==> src/rtl/serial_adder_ctrl.sv <==
// Bit-serial adder controller: one full-adder cell, one bit per clock, LSB first.
// Start/Busy/Done handshake with registered Sum/Cout that change only at completion.
module serial_adder_fa (
  input  logic a_i,
  input  logic b_i,
  input  logic c_i,
  output logic s_o,
  output logic c_o
);
  assign s_o = a_i ^ b_i ^ c_i;
  assign c_o = (a_i & b_i) | (c_i & (a_i ^ b_i));
endmodule

module serial_adder_ctrl #(
  parameter int WIDTH = 8
) (
  input  logic             clk_i,
  input  logic             rst_i,
  input  logic             start_i,
  input  logic [WIDTH-1:0] a_i,
  input  logic [WIDTH-1:0] b_i,
  input  logic             cin_i,
  output logic             busy_o,
  output logic             done_o,
  output logic [WIDTH-1:0] sum_o,
  output logic             cout_o
);

  localparam int CW = (WIDTH > 1) ? $clog2(WIDTH) : 1;
  localparam logic [CW-1:0] LAST = CW'(WIDTH - 1);

  typedef enum logic [1:0] {
    IDLE = 2'd0,
    RUN  = 2'd1,
    DONE = 2'd2
  } state_e;

  state_e           state_q;
  logic [WIDTH-1:0] a_q;
  logic [WIDTH-1:0] b_q;
  logic [WIDTH-1:0] res_q;
  logic [WIDTH-1:0] res_d;
  logic             carry_q;
  logic [CW-1:0]    cnt_q;
  logic [WIDTH-1:0] sum_q;
  logic             cout_q;
  logic             busy_q;
  logic             done_q;
  logic             fa_s;
  logic             fa_c;

  serial_adder_fa u_fa (
    .a_i (a_q[0]),
    .b_i (b_q[0]),
    .c_i (carry_q),
    .s_o (fa_s),
    .c_o (fa_c)
  );

  // The new sum bit enters at the MSB so after WIDTH shifts bit 0 is the LSB.
  if (WIDTH == 1) begin : g_res1
    assign res_d = fa_s;
  end else begin : g_resn
    assign res_d = {fa_s, res_q[WIDTH-1:1]};
  end

  always_ff @(posedge clk_i or posedge rst_i) begin
    if (rst_i) begin
      state_q <= IDLE;
      a_q     <= '0;
      b_q     <= '0;
      res_q   <= '0;
      carry_q <= 1'b0;
      cnt_q   <= '0;
      sum_q   <= '0;
      cout_q  <= 1'b0;
      busy_q  <= 1'b0;
      done_q  <= 1'b0;
    end else begin
      unique case (state_q)
        RUN: begin
          a_q     <= a_q >> 1;
          b_q     <= b_q >> 1;
          res_q   <= res_d;
          carry_q <= fa_c;
          cnt_q   <= cnt_q + 1'b1;
          if (cnt_q == LAST) begin
            sum_q   <= res_d;
            cout_q  <= fa_c;
            busy_q  <= 1'b0;
            done_q  <= 1'b1;
            state_q <= DONE;
          end
        end
        default: begin
          done_q <= 1'b0;
          if (start_i) begin
            a_q     <= a_i;
            b_q     <= b_i;
            carry_q <= cin_i;
            cnt_q   <= '0;
            busy_q  <= 1'b1;
            state_q <= RUN;
          end else begin
            busy_q  <= 1'b0;
            state_q <= IDLE;
          end
        end
      endcase
    end
  end

  assign busy_o = busy_q;
  assign done_o = done_q;
  assign sum_o  = sum_q;
  assign cout_o = cout_q;

endmodule
==> config.mk <==
export PLATFORM = asap7
export DESIGN_NAME = serial_adder_ctrl
export DESIGN_NICKNAME = d
export VERILOG_FILES = /design/src/rtl/serial_adder_ctrl.sv
export SDC_FILE = /design/constraint.sdc
export NUM_CORES = 1
export LEC_CHECK = 0
export BUFFER_PORTS_ARGS = -buffer_cell BUFx2_ASAP7_75t_R
export CORE_MARGIN = 1.5
export CORE_UTILIZATION = 62
export CORNER = WC
export CTS_CLUSTER_SIZE = 10
export DETAILED_ROUTE_END_ITERATION = 10
export PLACE_DENSITY = 0.86
export SETUP_SLACK_MARGIN = 20.0
export SLEW_MARGIN = 5
export SYNTH_ARGS = -nofsm -noshare
export SYNTH_HDL_FRONTEND = slang
export SYNTH_SLANG_ARGS = --single-unit
==> constraint.sdc <==
# times in ps, capacitances in fF
create_clock -name clk_i -period 464 [get_ports clk_i]
set_clock_uncertainty 10 [all_clocks]
set_input_delay 69.6 -clock clk_i [delete_from_list [all_inputs] [get_ports clk_i]]
set_output_delay 69.6 -clock clk_i [all_outputs]
set_load 1 [all_outputs]
# Word-level counts from Yosys, hierarchy flattened
# Cells that the tools add are included.
dict set report word_totals {
  reg_bits 41
  latchBits 0
  mem_bits_rw 0
  mem_bits_ro 0
  inputBits 20
  elab_cells 37
  mem_count 0
}
dict set report classes {
  n_addsub 1
  n_mul 0
  div 0
  n_lt_le_gt_ge 0
  eq_ne 3
  n_shift 0
  mux 16
  bitwise_logic 5
  n_reduce_logical 2
}
# operator count
set ops {}
lappend ops {{8-bit two-way mux} 4}
lappend ops {{1-bit two-way mux} 8}
lappend ops {{3-bit two-way mux} 2}
lappend ops {{2-bit two-way mux} 2}
lappend ops {{3-bit by 1-bit adder with 3-bit output, second input constant} 1}
lappend ops {{3-bit == test, second input constant} 1}
lappend ops {{1-bit AND} 2}
lappend ops {{2-bit by 1-bit == test with 1-bit output, second input constant} 1}
lappend ops {{2-bit != test, second input constant} 1}
lappend ops {{2-bit AND reduction} 1}
lappend ops {{2-bit nonzero test} 1}
lappend ops {{1-bit bitwise XOR} 2}
lappend ops {{1-bit OR} 1}

# Depth between registers and ports, before layout
# Gate-level depths: netlist of the first run.
dict set report depth {
  ltp_word 4
  depth_mapped 5
}

# Modules after synthesis
# A second synthesis of the first run with hierarchy kept.
dict set report unflattened {
  hier_cells 194
  hier_area_um2 28.679
}
# module instances cells_each area_per_inst_um2 seq_area_each_um2
set by_module_without_submodules {}
lappend by_module_without_submodules {serial_adder_ctrl 1 191 28.329 14.405}
lappend by_module_without_submodules {serial_adder_fa 1 3 0.350 0.000}

# Least setup slack after synthesis of the first run
# No wires, ideal clock.
dict set report synth_path {
  kind {reg2reg}
  from {register b_q[0]}
  to {register sum_q[7] (netlist: sum_o[7])}
  setup_time_ps 11.9
  arrival_ps 298.3
  t_required_ps 442.1
  path_slack_ps 143.8
  stages_incl_launch_ff 6
  period_less_slack_ps 320.2
  cell_sequence {DFFASRHQNx1 INVx1 FAx1 INVx1 OR5x1 OA21x2}
}
dict set report synth_between {
  elab_chain_len 2
}
# item line_no
set synth_rtl {}
lappend synth_rtl {{start: declaration} 40} ;# logic [WIDTH-1:0] b_q;
lappend synth_rtl {{start signal: assignment} 83} ;# b_q <= b_q >> 1;
lappend synth_rtl {{start signal: assignment} 99} ;# b_q <= b_i;
lappend synth_rtl {{1-bit bitwise XOR (2 in series)} 10} ;# assign s_o = a_i ^ b_i ^ c_i;
lappend synth_rtl {{end signal: assignment} 88} ;# sum_q <= res_d;
lappend synth_rtl {{end: declaration} 45} ;# logic [WIDTH-1:0] sum_q;
# Every way passes these cells.
# A chain may end at the register's enable or synchronous reset.

# Worst setup path after layout of the first run
dict set report layout_path {
  from {register done_q (netlist: done_o)}
  to {output done_o}
}
# item line_no
set layout_lines {}
lappend layout_lines {{start: declaration} 48} ;# logic done_q;
lappend layout_lines {{start signal: assignment} 78} ;# done_q <= 1'b0;
lappend layout_lines {{start signal: assignment} 91} ;# done_q <= 1'b1;
lappend layout_lines {{start signal: assignment} 96} ;# done_q <= 1'b0;
lappend layout_lines {{end: declaration} 24} ;# output logic done_o,
# No word-level cell between the ends.

==> impl_metrics.tcl, run 1 <==
set metrics [dict create \
    htreeDepth 2 \
    finalHoldViolations 0 \
    tns_ps 0 \
    power.leakage_nw 283 \
    ctsHoldBuffers 0 \
    synth.distinct_cells 20 \
    status "finished clean" \
    yosys_warnings 1 \
    cts_resized 0 \
    core-area_um2 43.7 \
    dpl-instance-area_um2 32.7 \
    layout.nets 278 \
    antenna_left 0 \
    clk_path_buf_depth 2 \
    die_height_um 9.80 \
    critPathArrivalTime_ps 343 \
    min_period_ps 423 \
    setup_viol 0 \
    p_sw_frac 0.342 \
    antenna_cells 0 \
    m2_usage 0.144 \
    async_flop_share 1.00 \
    p_sw_mw 0.131 \
    via_per_inst 6.49 \
    pwr-share-clk 0.126 \
    vias 1985 \
    clk_pin_slew_ps 51 \
    wl_m2_um 178 \
    drt_iter0_markers 93 \
    ys.flop_type "DFFASRHQNx1" \
    postSynthCellCount 194 \
    top_usage_layer "M2" \
    min-delay-path-class "in2reg" \
    worst_ep_required_time_ps 384 \
    fp-row-count 24 \
    io_pins 31 \
    finalPower_mw 0.382 \
    cts_tree "done" \
    pwr-share-comb 0.471 \
    yosys-top-cells-count "41 x INVx1, 38 x DFFASRHQNx1, 32 x OA21x2, 17 x NOR2x1, 15 x AO221x1" \
    synth_top_cell_by_area "DFFASRHQNx1" \
    io_buffers 30 \
    synthTopCellsByArea "DFFASRHQNx1 50%, OA21x2 11%, AO221x1 7.6%, INVx1 6.3%, NOR2x1 5.2%" \
    die_area_um2 96.0 \
    grt_pass1_wl_um 818 \
    power_frac_seq 0.403 \
    finalMaxSlewViolations 0 \
    m4_usage 0.0246 \
    fin_area_um2 33.5 \
    routed-wl-m4_um 59 \
    cts_root_buffer "BUFx2" \
    avgSynthCellArea_um2 0.148 \
    numCtsBuffers 5 \
    firstDrtPassIters 4 \
    setup_ws_ps 41.0 \
    postCtsSetupBuffers 0 \
    grt_pass1_vias 1819 \
    drc_errors 0 \
    use_m3 0.126 \
    yosysMostFrequentCell "INVx1" \
    end_kind "output port" \
    clock_sinks 38 \
    initial_core_util 0.655 \
    ir_worst_vdd_uv 2770 \
    crit_path_start_kind "flip-flop" \
    criticalPathCategory "reg2out" \
    syn_to_final_growth_pct 17.1 \
    grt_max_degree 39 \
    routed-wl-m3_um 240 \
    power.density_nw_per_um2 11400 \
    fin_crit_sh 0.912 \
    rsz0062_at_grt "false" \
    tightestPinTransition_ps 245 \
    place_hpwl_um 360 \
    dp_slack_ps 90.6 \
    cap_violations 0 \
    ys_ff_latch 38 \
    gp_congestion 0.494 \
    die_w_um 9.80 \
    final_util 0.767 \
    wire_per_inst_um 1.65 \
    track_usage 0.0653 \
    wl_um 504 \
    yosysTopAreaCellShare 0.503 \
    p_int_mw 0.251 \
    worstSkewPairLatency_ps 82 \
    fmax_ghz 2.36 \
    ys_seq_area_frac 0.503 \
    overflow 0 \
    layout-drive-gt1-share 0.333 \
    syn_area_um2 28.7 \
    slew_headroom 0.235 \
    crit_fanout 11 \
]
==> worst paths after layout <==
check / start / end / slack (ps) / cells past startpoint
setup / recovery: done_o / done_o / 41 / 2
hold reg to reg: res_q[5] / res_q[4] / 88 / 2
max in group asynchronous: rst_i / res_q[3] / 351 / 2
min in group asynchronous: rst_i / cout_o / 30 / 2
hold / removal: a_i[7] / a_q[7] / 21 / 2
setup reg to reg: state_q[0] / sum_o[5] / 87 / 3
==> registers in the layout, summed over array words and instances, names as in the netlist <==
signal,count
cnt_q,3
b_q,8
cout_o,1
sum_o,8
carry_q,1
a_q,8
state_q,1
res_q,7
done_o,1
==> logic make-up (layout without fill, tap and decap cells) <==
family | after synthesis | count (layout) | share of synthesized area
AO/OA/AOI/OAI | 61 | 61 | 0.254
buffers and inverters | 60 | 87 | 0.124
flip-flops | 38 | 38 | 0.503
AND/OR/NAND/NOR | 33 | 33 | 0.110
adder cells (fa/ha/maj) | 1 | 1 | 0.00712
other | 1 | 38 | 0.00153
==> critical path, stage by stage, from the launching register on <==
cell and delay (ps):
DFFASRHQNx1 137, INVx1 77, BUFx2 51
==> stage by stage <==
stage,hold WS (ps),std cells
floorplan,96.0,231
finish,20.6,306
CTS,20.2,306
global placement,95.9,298
detailed placement,94.9,298
global route,11.7,306
==> placed cells by master, fill, tap and decap left out <==
cell,count
AND3x1,2
AND4x1,1
AO21x1,8
AO221x1,15
AO31x2,2
BUFx10,2
BUFx2,41
BUFx3,1
DFFASRHQNx1,38
FAx1,1
INVx1,40
INVx2,2
INVx3,1
NAND2x1,3
NOR2x1,17
OA211x2,2
OA21x2,32
OA31x2,2
OR2x2,1
OR5x1,9
TIEHIx1,38
==> layout make-up <==
type	count	area, um^2
multi-input cells	95	10.7
flip-flops and latches	38	14.4
clock buffers	7	0.773
clock inverters	1	0.0729
inverters	42	1.87
tie cells	38	1.66
repair buffers	37	2.71
well taps	48	1.40
fillers	225	10.2
==> power by group through the flow <==
stage	registers [mW]	logic [mW]	clock network, mW
floorplan	0.152	0.164	0
global placement	0.155	0.176	0
detailed placement	0.156	0.179	0
CTS	0.154	0.180	0.0479
global route	0.156	0.189	0.0512
finish	0.154	0.180	0.0482
==> routing by layer <==
metal  vias up  share of wire
M1         734              -
M2        1077           0.35
M3         143           0.48
M4          31           0.12
M5           0          0.050
M6           0              0
M7           -              0
No activity file was read; power rests on OpenSTA's default activity.
==> inputs of run 2 (changes only) <==
Settings changed: CTS_CLUSTER_SIZE 10 to default, SLEW_MARGIN 5 to default, SYNTH_HIERARCHICAL from default to 1, SYNTH_MINIMUM_KEEP_SIZE from default to 0.
==> run 2 against run 1 <==
Cell area rose by 0.61%. Final cell count did not move. Via count fell by 0.91%. Combinational power rose by 3%. Register-to-register slack improved by 7 ps. Count of clock-buffer cells in the layout rose by 1. Power rose by 1.2%. Die area barely moved. Sequential power barely moved. Critical path depth rose by 1. Flip-flop and latch count did not move.
==> impl_metrics.tcl, run 2 <==
set metrics [dict create \
    status "finished clean" \
    place_hpwl_um 345 \
    tns_ps 0 \
    initial_core_util 0.656 \
    die_w_um 9.80 \
    synth-compound-area-share 0.254 \
    yosys.area_share.simple 0.110 \
    fin_area_um2 33.8 \
    layout.nets 278 \
    cts_tree "done" \
    setup_viol 0 \
    grt_pass1_wl_um 832 \
    wl_um 491 \
    reg2reg_to "sum_o[0]" \
    setup_ws_ps 49.4 \
    core-area_um2 43.7 \
    slowest_delay_ps 108 \
    antenna_cells 0 \
    track_usage 0.0659 \
    hold_start "a_i[7]" \
    syn_to_final_growth_pct 17.7 \
    clk_path_buf_depth 2 \
    fp-row-count 24 \
    clock_sinks 38 \
    io_pins 31 \
    drc_errors 0 \
    ys_ff_latch 38 \
    synthTopCellsByArea "DFFASRHQNx1 50%, OA21x2 11%, AO221x1 7.6%, INVx1 5.9%, NOR2x1 5.2%" \
    synth_fa_ha_area_frac 0.00712 \
    yosys_warnings 33 \
    cap_violations 0 \
    worstSkewPairLatency_ps 79 \
    overflow 0 \
    crit_path_start_kind "flip-flop" \
    power.leakage_nw 289 \
    synth-xor-area-share 0 \
    criticalPathCategory "reg2out" \
    finalMaxSlewViolations 0 \
    crit_path_cell_trace "INVx2, BUFx3, BUFx2" \
    avgSynthCellArea_um2 0.148 \
    synth_comb_area_leader "compound AO/OA/AOI/OAI gates" \
    dp_slack_ps 95.9 \
    antenna_left 0 \
    postCtsSetupBuffers 0 \
    fin_cells 306 \
    mostFrequentLayoutCells "39 x BUFx2, 38 x DFFASRHQNx1, 38 x TIEHIx1" \
    yosysMostFrequentCell "INVx1" \
    grt_pass1_vias 1797 \
    min_to "a_q[7]" \
    fin_crit_sh 0.893 \
    yosys-top-cells-count "39 x INVx1, 38 x DFFASRHQNx1, 32 x OA21x2, 17 x NOR2x1, 15 x AO221x1" \
    path_buf_inv 3 \
    via_per_inst 6.43 \
    hold_depth 2 \
    yosysTopAreaCellShare 0.502 \
    synth.distinct_cells 22 \
    gp_congestion 0.510 \
    worst_path_dominant_cell_family "buffers and inverters" \
    cts_root_buffer "BUFx2" \
    ir_worst_vdd_uv 2590 \
    wire_per_inst_um 1.60 \
    synth_top_cell_by_area "DFFASRHQNx1" \
    routed-wl-m3_um 239 \
    rsz0062_at_grt "false" \
    die_height_um 9.80 \
    routed-wl-m4_um 48 \
    async_flop_share 1.00 \
    r2r_start "done_o" \
    dpl-instance-area_um2 32.8 \
    final_common_cell "BUFx2" \
    die_area_um2 96.1 \
    firstDrtPassIters 5 \
    grt_max_degree 39 \
    fmax_ghz 2.41 \
    layout-drive-gt1-share 0.345 \
    wl_m2_um 178 \
    postSynthCellCount 194 \
    vias 1967 \
    post-place-cells 298 \
    drt_iter0_markers 87 \
    min-delay-path-class "in2reg" \
    finalHoldViolations 0 \
    rrSetupSlack_ps 93 \
    syn_area_um2 28.7 \
    ys_seq_area_frac 0.502 \
    io_buffers 30 \
    min_period_ps 415 \
    clk_pin_slew_ps 52 \
    crit_fanout 25 \
    critPathArrivalTime_ps 335 \
    ys.flop_type "DFFASRHQNx1" \
    rr_worst_depth 3 \
    worst_ep_required_time_ps 384 \
    crit_slowest_cell "DFFASRHQNx1" \
    tightestPinTransition_ps 251 \
    numCtsBuffers 5 \
    end_kind "output port" \
    power.density_nw_per_um2 11500 \
    slew_headroom 0.215 \
    htreeDepth 2 \
]
[run 2: cell type report]
| cell class | count | area (um^2) |
|---|---|---|
| Clock buffer | 8 | 0.889 |
| Fill cell | 238 | 9.99 |
| Inverter | 42 | 1.94 |
| Multi-Input combinational cell | 95 | 10.7 |
| Sequential cell | 38 | 14.4 |
| Tap cell | 48 | 1.40 |
| Tie cell | 38 | 1.66 |
| Timing Repair Buffer | 37 | 2.80 |
[run 2: per-stage QoR]
stage	hold slack [ps]	power, mW	utilization
floorplan	96.0	0.318	-
global placement	95.7	0.336	0.751
detailed placement	96.1	0.338	0.751
CTS	19.4	0.387	0.771
global route	11.5	0.402	0.772
finish	19.5	0.387	0.772
[run 2: repair_timing]
action                                  CTS  global route
hold buffers                              0             0
gates resized for setup                   0             2
hold endpoints to repair                  0             0
endpoints found under the setup margin    0             2
[run 2: worst max path at each step]
stage	from	endpoint	slack (ps)	cells after the start
CTS	done_o	done_o	22	3
floorplan	b_q[0]	sum_o[7]	124	5
finish	state_q[0]	busy_o	49	3
global route	state_q[0]	busy_o	32	3
detailed placement	done_o	cnt_q[1]	96	4
global placement	done_o	cnt_q[1]	106	4
[run 2: cell families (layout without fill, tap and decap cells)]
kind of cell             Yosys count  after routing
AO/OA/AOI/OAI                     61             61
flip-flops                        38             38
buffers and inverters             60             87
adder cells (fa/ha/maj)            1              1
other                              1             38
AND/OR/NAND/NOR                   33             33
[run 2: metal layers]
metal	GRT usage	part of all wire	vias to the layer above
M1	-	-	734
M6	0	0	0
M4	0.0250	0.098	28
M3	0.123	0.49	133
M7	0	0	-
M2	0.152	0.36	1072
M5	0.0228	0.051	0
[run 2: where the power goes]
group / leakage, nW / switching (mW) / total, mW / internal, mW
combinational: 177 / 0.0873 / 0.185 / 0.0974
clock: 14.6 / 0.0241 / 0.0497 / 0.0256
sequential: 96.8 / 0.0199 / 0.152 / 0.132
